File: src/rtl/weight_config_loader_if.sv
// Upstream word stream into the weight configuration loader.
// The producer drives valid/data; the loader drives ready.
interface weight_config_loader_if;
  logic        s_valid;
  logic [31:0] s_data;
  logic        s_ready;

  modport master (
    output s_valid,
    output s_data,
    input  s_ready
  );

  modport slave (
    input  s_valid,
    input  s_data,
    output s_ready
  );
endinterface

File: src/rtl/weight_config_loader.sv
// Parses layer/neuron/count headed packets and broadcasts each weight word with its index.
// Packets whose count exceeds max_weights are consumed silently and flagged with err.
module weight_config_loader #(
  parameter int unsigned max_weights  = 784,
  parameter int unsigned address_bits = $clog2(max_weights)
) (
  input  logic                    clk,
  input  logic                    reset,
  weight_config_loader_if.slave   s,
  output logic                    weight_valid,
  output logic [31:0]             weight_value,
  output logic [31:0]             config_layer_no,
  output logic [31:0]             config_neuron_no,
  output logic [address_bits-1:0] weight_index,
  output logic                    busy,
  output logic                    done,
  output logic                    err
);

  typedef enum logic [2:0] {StIdle, StHdrNeuron, StHdrCount, StData, StDrop} state_e;

  state_e                  state_q, state_d;
  logic [31:0]             remaining_q, remaining_d;
  logic [address_bits-1:0] index_q, index_d;
  logic [31:0]             layer_q, layer_d;
  logic [31:0]             neuron_q, neuron_d;
  logic                    wvalid_q, wvalid_d;
  logic [31:0]             wvalue_q, wvalue_d;
  logic [address_bits-1:0] widx_q, widx_d;
  logic                    busy_q, busy_d;
  logic                    done_q, done_d;
  logic                    err_q, err_d;
  logic                    accept;

  // Never back-pressures; ready only drops while reset is held.
  assign s.s_ready = reset;
  assign accept    = s.s_valid & s.s_ready;

  always_comb begin
    state_d     = state_q;
    remaining_d = remaining_q;
    index_d     = index_q;
    layer_d     = layer_q;
    neuron_d    = neuron_q;
    wvalid_d    = 1'b0;
    wvalue_d    = wvalue_q;
    widx_d      = widx_q;
    done_d      = 1'b0;
    err_d       = 1'b0;
    if (accept) begin
      unique case (state_q)
        StIdle: begin
          layer_d = s.s_data;
          state_d = StHdrNeuron;
        end
        StHdrNeuron: begin
          neuron_d = s.s_data;
          state_d  = StHdrCount;
        end
        StHdrCount: begin
          if (s.s_data == 32'd0) begin
            done_d  = 1'b1;
            state_d = StIdle;
          end else if (s.s_data <= 32'(max_weights)) begin
            remaining_d = s.s_data;
            index_d     = '0;
            state_d     = StData;
          end else begin
            err_d       = 1'b1;
            remaining_d = s.s_data;
            state_d     = StDrop;
          end
        end
        StData: begin
          wvalid_d    = 1'b1;
          wvalue_d    = s.s_data;
          widx_d      = index_q;
          index_d     = index_q + address_bits'(1);
          remaining_d = remaining_q - 32'd1;
          if (remaining_q == 32'd1) begin
            done_d  = 1'b1;
            state_d = StIdle;
          end
        end
        StDrop: begin
          remaining_d = remaining_q - 32'd1;
          if (remaining_q == 32'd1) begin
            done_d  = 1'b1;
            state_d = StIdle;
          end
        end
        default: state_d = StIdle;
      endcase
    end
    busy_d = (state_d != StIdle);
  end

  always_ff @(posedge clk or negedge reset) begin
    if (!reset) begin
      state_q     <= StIdle;
      remaining_q <= '0;
      index_q     <= '0;
      layer_q     <= '0;
      neuron_q    <= '0;
      wvalid_q    <= 1'b0;
      wvalue_q    <= '0;
      widx_q      <= '0;
      busy_q      <= 1'b0;
      done_q      <= 1'b0;
      err_q       <= 1'b0;
    end else begin
      state_q     <= state_d;
      remaining_q <= remaining_d;
      index_q     <= index_d;
      layer_q     <= layer_d;
      neuron_q    <= neuron_d;
      wvalid_q    <= wvalid_d;
      wvalue_q    <= wvalue_d;
      widx_q      <= widx_d;
      busy_q      <= busy_d;
      done_q      <= done_d;
      err_q       <= err_d;
    end
  end

  assign weight_valid     = wvalid_q;
  assign weight_value     = wvalue_q;
  assign config_layer_no  = layer_q;
  assign config_neuron_no = neuron_q;
  assign weight_index     = widx_q;
  assign busy             = busy_q;
  assign done             = done_q;
  assign err              = err_q;

endmodule

File: src/flat_wrapper.sv
// flat-port wrapper written by rule: the top's interface ports become plain ports
module weight_config_loader_flat 
#(
  parameter int unsigned max_weights  = 784,
  parameter int unsigned address_bits = $clog2(max_weights)
)
  (clk, reset, weight_valid, weight_value, config_layer_no, config_neuron_no, weight_index, busy, done, err, s_s_valid, s_s_data, s_s_ready);
  weight_config_loader_if s_i ();
  input  logic clk;
  input  logic reset;
  output logic weight_valid;
  output logic [31:0] weight_value;
  output logic [31:0] config_layer_no;
  output logic [31:0] config_neuron_no;
  output logic [address_bits-1:0] weight_index;
  output logic busy;
  output logic done;
  output logic err;
  input wire logic [$bits(s_i.s_valid)-1:0] s_s_valid;
  input wire logic [$bits(s_i.s_data)-1:0] s_s_data;
  output wire logic [$bits(s_i.s_ready)-1:0] s_s_ready;
  assign s_i.s_valid = s_s_valid;
  assign s_i.s_data = s_s_data;
  assign s_s_ready = s_i.s_ready;
  weight_config_loader #(.max_weights(max_weights), .address_bits(address_bits)) u_core (.clk(clk), .reset(reset), .s(s_i), .weight_valid(weight_valid), .weight_value(weight_value), .config_layer_no(config_layer_no), .config_neuron_no(config_neuron_no), .weight_index(weight_index), .busy(busy), .done(done), .err(err));
endmodule
File: config.mk
export PLATFORM = asap7
export DESIGN_NAME = weight_config_loader_flat
export DESIGN_NICKNAME = d
export VERILOG_FILES = /design/src/rtl/weight_config_loader_if.sv /design/src/rtl/weight_config_loader.sv /design/src/flat_wrapper.sv
export SDC_FILE = /design/constraint.sdc
export NUM_CORES = 1
export LEC_CHECK = 0
export BUFFER_PORTS_ARGS = -buffer_cell BUFx4_ASAP7_75t_R
export CORE_MARGIN = 1
export CORE_UTILIZATION = 23
export CORNER = WC
export DETAILED_ROUTE_END_ITERATION = 8
export PLACE_DENSITY = 0.51
export SLEW_MARGIN = 20
export SYNTH_ARGS = -nofsm -noshare
export SYNTH_HDL_FRONTEND = slang
export SYNTH_SLANG_ARGS = --single-unit
File: constraint.sdc
# times in ps, capacitances in fF
create_clock -name clk -period 590 [get_ports clk]
set_input_delay 29.5 -clock clk [delete_from_list [all_inputs] [get_ports clk]]
set_output_delay 29.5 -clock clk [all_outputs]
set_load 5 [all_outputs]
## Yosys cells after proc, flatten, opt, wreduce, memory -nomap -nowiden

Index checks and enable logic that the tools add are counted.

- Bits of input ports: 35
- Latch bits: 0
- Word-level logic and storage cells: 53
- Bits in read-only memories: 0
- Output and inout port bits: 111
- Register bits after elaboration: 155
- Memories: 0
- Bits in writable memories: 0

- Reduce and logical (&&, ||, !) cells: 11
- Equal/unequal tests: 7
- Bitwise operators: 1
- $mul: 0
- Order comparisons: 1
- Muxes and demuxes: 20
- Div/mod/pow operators: 0
- Shift operators: 0
- Add/sub/neg operators: 2

Operators by type and width:

| kind | count |
|---|---|
| case mux 32 bit (2 select lines) | 1 |
| equality test 32 x 1 -> 1 bit, second input constant | 1 |
| less-or-equal comparator 32 x 10 -> 1 bit, second input constant | 1 |
| zero test 32 bit | 1 |
| 2-to-1 mux 32 bit | 1 |
| subtractor 32 x 1 -> 32 bit, second input constant | 1 |
| 2-to-1 mux 10 bit | 2 |
| case mux 10 bit (2 select lines) | 1 |
| 2-to-1 mux 3 bit | 4 |
| case mux 3 bit (4 select lines) | 1 |
| adder 10 x 1 -> 10 bit, second input constant | 1 |
| 2-to-1 mux 1 bit | 9 |
| equality test 3 x 2 -> 1 bit, second input constant | 2 |
| AND reduction 2 bit | 3 |
| AND reduction 4 bit | 1 |
| nonzero test 2 bit | 2 |
| equality test 3 x 1 -> 1 bit, second input constant | 1 |
| equality test 3 bit, second input constant | 1 |
| zero test 3 bit | 1 |
| AND reduction 3 bit | 1 |
| nonzero test 3 bit | 1 |
| inequality test 2 x 1 -> 1 bit, second input constant | 1 |
| inequality test 2 bit, second input constant | 1 |
| case mux 1 bit (2 select lines) | 1 |
| 2 further kinds | 2 |

## Logic depth before layout (Yosys ltp)

Gate-level depths: netlist (run 1).

- Depth in word-level cells: 6
- Depth in mapped cells: 9

## Worst setup path before layout (run 1)

OpenSTA, ideal clock, no wires.

- Path kind: flip-flop to flip-flop
- From: register u_core.state_q[0]
- To: register u_core.remaining_q[0]
- Cell stages (with the launch flop): 9
- Required time: 551.9 ps
- Arrival time: 435.1 ps
- Clock period less this slack: 473.1 ps
- Setup time: 38.1 ps
- Slack: 116.9 ps
- Cells stage by stage: DFFASRHQNx1 -> BUFx2 -> OR3x1 -> AOI21x1 -> OA31x2 -> BUFx2 -> BUFx2 -> OAI21x1 -> AOI22x1

- Cells in the longest elaborated chain, start to end: 4
- Elaborated cells between the ends (all ways): 8
- Those cells by class: 4 x eq/ne; 1 x mux; 3 x reduce/logical

Ends and longest elaborated chain:

| what | line | RTL |
|---|---|---|
| start, declared | weight_config_loader.sv:22 | `state_e state_q, state_d;` |
| start signal, assigned | weight_config_loader.sv:100 | `state_q <= StIdle;` |
| start signal, assigned | weight_config_loader.sv:112 | `state_q <= state_d;` |
| equality test 3 x 2 -> 1 bit or equality test 3 bit (tied branches) | weight_config_loader.sv:51 | `unique case (state_q)` |
| OR reduction 2 bit (no source line) | -- |  |
| nonzero test 2 bit (no source line) | -- |  |
| AND reduction 3 bit (no source line) | -- |  |
| end signal, assigned | weight_config_loader.sv:113 | `remaining_q <= remaining_d;` |
| end, declared | weight_config_loader.sv:23 | `logic [31:0] remaining_q, remaining_d;` |

Parallel ways exist; a longest one is shown, timed or not.
A chain may end at the register's enable or synchronous reset.

## Worst setup path after layout (run 1)

- From: register u_core.state_q[0]
- To: register u_core.index_q[7]

- Cells in the longest elaborated chain, start to end: 3
- Elaborated cells between the ends (all ways): 7
- Those cells by class: 4 x eq/ne; 1 x mux; 2 x reduce/logical

Ends and longest elaborated chain:

| what | line | RTL |
|---|---|---|
| equality test 3 x 2 -> 1 bit | weight_config_loader.sv:51 |  |
| inequality test 2 bit (no source line), or another cell as far along | -- |  |
| AND reduction 4 bit (no source line) | -- |  |
| end signal, assigned | weight_config_loader.sv:114 | `index_q <= index_d;` |
| end, declared | weight_config_loader.sv:24 | `logic [address_bits-1:0] index_q, index_d;` |

Parallel ways exist; a longest one is shown, timed or not.

==> reports/qor.log, run 1 <==
INFO  power          vdd.ir_drop.worst=3530µV
INFO  layout         nets_final=1187
INFO  routing        route.detailed.wl_per_inst=2.27µm
INFO  job            maxCapViolCount=0
INFO  clock_network  tritoncts=built
INFO  synth          ys.warnings.count=1
INFO  timing         setup-violations-final=0
INFO  timing         min_period_over_period=89.9%
INFO  die            floorplan.die.height=24.0µm
INFO  layout         area_delta_synth_final=33.3%
INFO  clock_network  worst_skew_pair.late_latency=120ps
INFO  clock_network  postCtsHoldBufs=68
INFO  critical_path  reg2reg_depth=5
INFO  clock_network  post_cts_setup_bufs=0
INFO  critical_path  crit_fanout=11
INFO  die            floorplan.core_area=481µm²
INFO  synth          flip_flop_and_latch_count_after_synthesis=155
INFO  placement      portBuffers=145
INFO  routing        route.detailed.vias_per_inst=6.38
INFO  min_path       holdCritPathClass=primary input to asynchronous set/reset pin
INFO  synth          portion_of_synthesized_cell_area_occupied_by_the_leading_cell_type=52.6%
INFO  clock_network  cts.sink_count=155
INFO  layout         drive_gt1_share=30.1%
INFO  power          power.density=9490mW/mm²
INFO  synth          netlist_area=112µm²
INFO  timing         fin_worst_skew=12.3ps
INFO  clock_network  cts-htree-levels=4
INFO  synth          most_area_consuming_cells_after_synthesis=DFFASRHQNx1, AO21x1, INVx1
INFO  synth          synth_cell_types=33
INFO  timing         rsz0062_at_grt=false
INFO  synth          seq_total_area_yosys=52.6%
INFO  die            io-pin-count=146
INFO  power          total_leakage_power=1540nW
INFO  timing         timing.fmax=1890MHz
INFO  timing         finalMaxSlewViolations=0
INFO  synth          synth.largest_area_cell=DFFASRHQNx1
INFO  global_routing globalRouteOverflowTotal=0
INFO  timing         hold_viol=0
INFO  layout         antenna_cells_inserted=0
INFO  placement      place_hpwl=2000µm
INFO  routing        routed_wl=3010µm
INFO  placement      gp_congestion=0.536
INFO  die            die_w=24.0µm
INFO  layout         layout_commonest_cell=AO21x1
INFO  routing        drc_violation_count_after_routing=0
INFO  timing         final.setup.tns=0ps
INFO  critical_path  r2r-end=u_core.index_q[7]
INFO  global_routing first_global_vias=7719
INFO  layout         layout_common_cells=AO21x1, DFFASRHQNx1, TIEHIx1
INFO  clock_network  clockBufferDepth=2
INFO  timing         worstMarginPinSlew=197ps
INFO  layout         fraction_of_the_core_area_covered_by_cells_at_the_end_of_the_flow=31.0%
INFO  clock_network  cts_made_buffers=17
INFO  synth          syn_area_per_cell=0.141µm²
INFO  routing        via_count=8464
INFO  clock_network  clkSlewWorstSetupHoldPaths=20ps
INFO  synth          synth_cells=793
INFO  global_routing largest_net_degree_at_the_start_of_global_routing=49
INFO  routing        drt_first_iter_violations=219
INFO  timing         min_clock_period_post_route=530ps
INFO  critical_path  crit-reg2reg-launch=u_core.state_q[0]
INFO  clock_network  clock-root-buffer=BUFx8
INFO  global_routing global_route.usage.total=6.46%
INFO  clock_network  resized_gates_after_cts=0
INFO  outcome        run_status=completed
INFO  critical_path  worst-endpoint-required=693ps
INFO  routing        firstDrtPassIters=3
INFO  critical_path  critical_path.endpoint_type=flip-flop
INFO  die            initial_core_util=23.3%
INFO  critical_path  worst-endpoint-arrival=634ps
INFO  critical_path  category_of_the_critical_setup_timing_path=flip-flop to flip-flop
INFO  placement      post_placement_cell_area=136µm²
INFO  die            placementRows=81
INFO  timing         max_slew_margin=38.3%
INFO  routing        detail-route-antenna-nets=0
INFO  critical_path  critical_path_launch_point_type=flip-flop
INFO  global_routing grt_first_pass_wirelength=4530µm
INFO  critical_path  worst_case_register_to_register_setup_slack=60ps
INFO  die            dieArea=578µm²
INFO  layout         finish.instance_area=149µm²
logic make-up after synthesis:
group	Yosys count	share of synthesized area, %
AO/OA/AOI/OAI	246	21.7
buffers and inverters	182	8.54
flip-flops	155	52.6
other	1	0.0391
AND/OR/NAND/NOR	209	17.2
per-stage QoR:
| step | power (W) | setup slack (ps) | std cells | hold slack [ps] |
|---|---|---|---|---|
| after floorplan | 0.000918 | 117 | 947 | 1.25 |
| after global placement | 0.00112 | 52.8 | 1225 | 41.3 |
| final | 0.00141 | 59.7 | 1327 | 8.80 |
| after global routing | 0.00147 | 44.0 | 1327 | 0.460 |
| after detailed placement | 0.00112 | 51.6 | 1225 | 40.7 |
| after CTS | 0.00143 | 63.4 | 1325 | 3.61 |
synth_stat cells, drive strengths merged:
library cell  count
AND2             55
AND3             20
AND4             13
AND5              5
AO21            158
AO22             11
AO32             18
AOI21            28
AOI22             1
BUF              46
DFFASRHQN       155
INV             136
NAND2            15
NAND3             1
NOR2             66
NOR3              1
OA21             12
OA211             3
OA31              1
OAI21            13
OAI22             1
OR2              10
OR3              11
OR4               9
OR5               3
TIEHI             1
critical path, cell delays in order (launching register included):
cell and delay, ps:
DFFASRHQNx1 139, INVx1 58, OR3x1 58, OR5x1 133, OA211x2 91, AO21x1 35
where the power goes:
group / internal (W) / switching, W / leakage [nW]
logic: 0.000293 / 0.000342 / 1030
registers: 0.000401 / 0.0000838 / 362
clock network: 0.000179 / 0.000115 / 147
layer usage:
metal  up-vias  track usage (%)  routed length (µm)
M1        3169                -                   -
M2        4759             15.2                1260
M3         438             11.7                1390
M4          98             2.93                 252
M5           0             2.18                 101
M6           0                0                   0
M7           -                0                   0
flip-flops by register name, summed over array words and instances, names as in the netlist:
register / cells
u_core.busy: 1
u_core.config_layer_no: 32
u_core.config_neuron_no: 32
u_core.done: 1
u_core.err: 1
u_core.index_q: 10
u_core.remaining_q: 32
u_core.state_q: 3
u_core.weight_index: 10
u_core.weight_valid: 1
u_core.weight_value: 32
worst max path at each step:
stage | from | endpoint | depth (start not counted)
6_report | u_core.state_q[0] | u_core.index_q[7] | 5
2_1_floorplan | u_core.state_q[0] | u_core.remaining_q[0] | 8
5_1_grt | u_core.state_q[0] | u_core.index_q[7] | 5
3_3_place_gp | s_s_data[16] | u_core.index_q[7] | 7
3_5_place_dp | s_s_data[16] | u_core.index_q[7] | 7
4_1_cts | u_core.state_q[0] | u_core.index_q[7] | 5
area by class of cell:
cell class / count / area, µm²
clock buffers: 21 / 6.04
clock inverters: 11 / 1.22
fillers: 2272 / 332
inverters: 136 / 6.01
multi-input cells: 455 / 43.4
flip-flops and latches: 155 / 58.8
well taps: 162 / 4.72
tie cells: 155 / 6.78
repair buffers: 232 / 22.0
Power figures use the tool's default switching activity.
==> run 2: changes to the inputs <==
--- a/config.mk
+++ b/config.mk
@@ -6,11 +6,14 @@
 export NUM_CORES = 1
 export LEC_CHECK = 0
 export BUFFER_PORTS_ARGS = -buffer_cell BUFx4_ASAP7_75t_R
+export CELL_PAD_IN_SITES_DETAIL_PLACEMENT = 0
+export CELL_PAD_IN_SITES_GLOBAL_PLACEMENT = 1
 export CORE_MARGIN = 1
 export CORE_UTILIZATION = 23
 export CORNER = WC
 export DETAILED_ROUTE_END_ITERATION = 8
-export PLACE_DENSITY = 0.51
+export MAX_ROUTING_LAYER = M5
+export PLACE_DENSITY = 0.58
 export SLEW_MARGIN = 20
 export SYNTH_ARGS = -nofsm -noshare
 export SYNTH_HDL_FRONTEND = slang
==> reports/qor.log, run 2 (synthesis gave the netlist of run 1 again) <==
INFO  outcome        run_status=completed
INFO  timing         fin_worst_skew=9.46ps
INFO  critical_path  critical_path_launch_point_type=flip-flop
INFO  placement      worst_slack_placed=52.5ps
INFO  routing        route.detailed.vias_per_inst=6.34
INFO  critical_path  worst-endpoint-required=672ps
INFO  layout         fraction_of_the_core_area_covered_by_cells_at_the_end_of_the_flow=30.9%
INFO  power          vdd.ir_drop.worst=4020µV
INFO  die            die_w=24.0µm
INFO  timing         hold-worst-slack=8.98ps
INFO  power          power.density=9520mW/mm²
INFO  clock_network  postCtsHoldBufs=67
INFO  critical_path  critical-path-slowest-cell=DFFASRHQNx1
INFO  critical_path  worst_path_most_repeated_cell=AND5x1
INFO  clock_network  cts-htree-levels=4
INFO  clock_network  cts.sink_count=155
INFO  global_routing global_route.usage.total=8.54%
INFO  layout         drive_gt1_share=30.1%
INFO  layout         antenna_cells_inserted=0
INFO  placement      place_hpwl=2030µm
INFO  global_routing largest_net_degree_at_the_start_of_global_routing=74
INFO  timing         setup-violations-final=0
INFO  critical_path  critical_path.max_stage_delay=111ps
INFO  die            floorplan.core_area=481µm²
INFO  clock_network  tritoncts=built
INFO  die            initial_core_util=23.3%
INFO  global_routing first_global_vias=7737
INFO  timing         rsz0062_at_grt=false
INFO  critical_path  r2r-end=u_core.remaining_q[24]
INFO  layout         nets_final=1186
INFO  power          total_leakage_power=1530nW
INFO  critical_path  reg2reg_depth=6
INFO  critical_path  worst_case_register_to_register_setup_slack=84ps
INFO  critical_path  critical_path.endpoint_type=flip-flop
INFO  timing         hold_viol=0
INFO  die            floorplan.die.height=24.0µm
INFO  routing        route.detailed.wl_per_inst=2.30µm
INFO  die            placementRows=81
INFO  routing        via_count=8405
INFO  job            maxCapViolCount=0
INFO  clock_network  clkSlewWorstSetupHoldPaths=20ps
INFO  critical_path  critical_path.startpoint=u_core.remaining_q[15]
INFO  global_routing globalRouteOverflowTotal=0
INFO  routing        routed_wl=3050µm
INFO  routing        drc_violation_count_after_routing=0
INFO  global_routing grt_first_pass_wirelength=4610µm
INFO  critical_path  crit_fanout=7
INFO  min_path       holdCritPathClass=primary input to asynchronous set/reset pin
INFO  routing        m2_length=1370µm
INFO  timing         worst_slack=83.9ps
INFO  timing         finalMaxSlewViolations=0
INFO  timing         min_period_over_period=85.8%
INFO  critical_path  crit-reg2reg-launch=u_core.remaining_q[15]
INFO  layout         area_delta_synth_final=32.8%
INFO  clock_network  worst_skew_pair.late_latency=118ps
INFO  timing         timing.fmax=1980MHz
INFO  clock_network  resized_gates_after_cts=0
INFO  critical_path  worstSetupEndpoint=u_core.remaining_q[24]
INFO  timing         worstMarginPinSlew=223ps
INFO  placement      gp_congestion=0.577
INFO  routing        m4RoutedLength=192µm
INFO  placement      portBuffers=145
INFO  layout         layout_common_cells=AO21x1, DFFASRHQNx1, TIEHIx1
INFO  routing        detail-route-antenna-nets=0
INFO  critical_path  worst-endpoint-arrival=588ps
INFO  timing         min_clock_period_post_route=506ps
INFO  routing        firstDrtPassIters=3
INFO  clock_network  cts_made_buffers=17
INFO  routing        routed-wl-m3=1390µm
INFO  timing         final.setup.tns=0ps
INFO  clock_network  post_cts_setup_bufs=0
INFO  die            io-pin-count=146
INFO  routing        drt_first_iter_violations=251
INFO  timing         max_slew_margin=30.4%
INFO  clock_network  clock-root-buffer=BUFx8
INFO  critical_path  category_of_the_critical_setup_timing_path=flip-flop to flip-flop
INFO  clock_network  clockBufferDepth=2
INFO  critical_path  worstPathCellList=AND4x1, AND5x1, AND5x1, AND2x2, AO32x1, AO22x1
INFO  die            dieArea=578µm²
INFO  layout         layout_commonest_cell=AO21x1
[run 2: worst min path at each step]
| stage | slack, ps | startpoint | cells after the start | to |
|---|---|---|---|---|
| 4_1_cts | 0.7 | s_s_data[0] | 4 | u_core.weight_value[0] |
| 3_3_place_gp | 47 | reset | 1 | u_core.config_neuron_no[31] |
| 5_1_grt | 2 | s_s_data[30] | 4 | u_core.weight_value[30] |
| 2_1_floorplan | 1 | reset | 0 | u_core.busy |
| 3_5_place_dp | 46 | reset | 1 | u_core.weight_value[22] |
| 6_report | 9 | reset | 3 | u_core.config_layer_no[13] |
[run 2: final cells by class]
class	instances	area (µm²)
sequential	155	58.8
tap	162	4.72
timing repair buffer	231	21.7
tie	155	6.78
clock buffer	24	6.36
clock inverter	8	0.700
fill	2317	332
inverter	136	6.01
multi-input combinational	455	43.4
[run 2: through the flow]
| step | power (W) | cell area [µm²] | std cells |
|---|---|---|---|
| final | 0.00141 | 148 | 1326 |
| after floorplan | 0.000918 | 119 | 947 |
| after detailed placement | 0.00112 | 136 | 1227 |
| after global placement | 0.00112 | 136 | 1227 |
| after global routing | 0.00147 | 148 | 1326 |
| after CTS | 0.00143 | 148 | 1326 |
[run 2: critical path: cells and delay by family (launching register included)]
family / cells / cell delay [ps]
AOI/OAI and AO/OA: 2 / 70
DFF: 1 / 111
and+or+nand+nor: 4 / 291
[run 2: layer usage]
| metal | part of all wire, % | up-vias | global-route usage (%) |
|---|---|---|---|
| M4 | 6.3 | 89 | 2.36 |
| M5 | 3.0 | 0 | 1.91 |
| M2 | 45 | 4764 | 16.1 |
| M6 | 0 | 0 | - |
| M1 | - | 3167 | - |
| M7 | 0 | - | - |
| M3 | 46 | 385 | 12.0 |
[run 2: power breakdown]
part / total (W) / switching [W] / internal, W
Combinational: 0.000635 / 0.000342 / 0.000292
Sequential: 0.000485 / 0.0000831 / 0.000401
Clock: 0.000294 / 0.000111 / 0.000183
Total: 0.00141 / 0.000536 / 0.000876
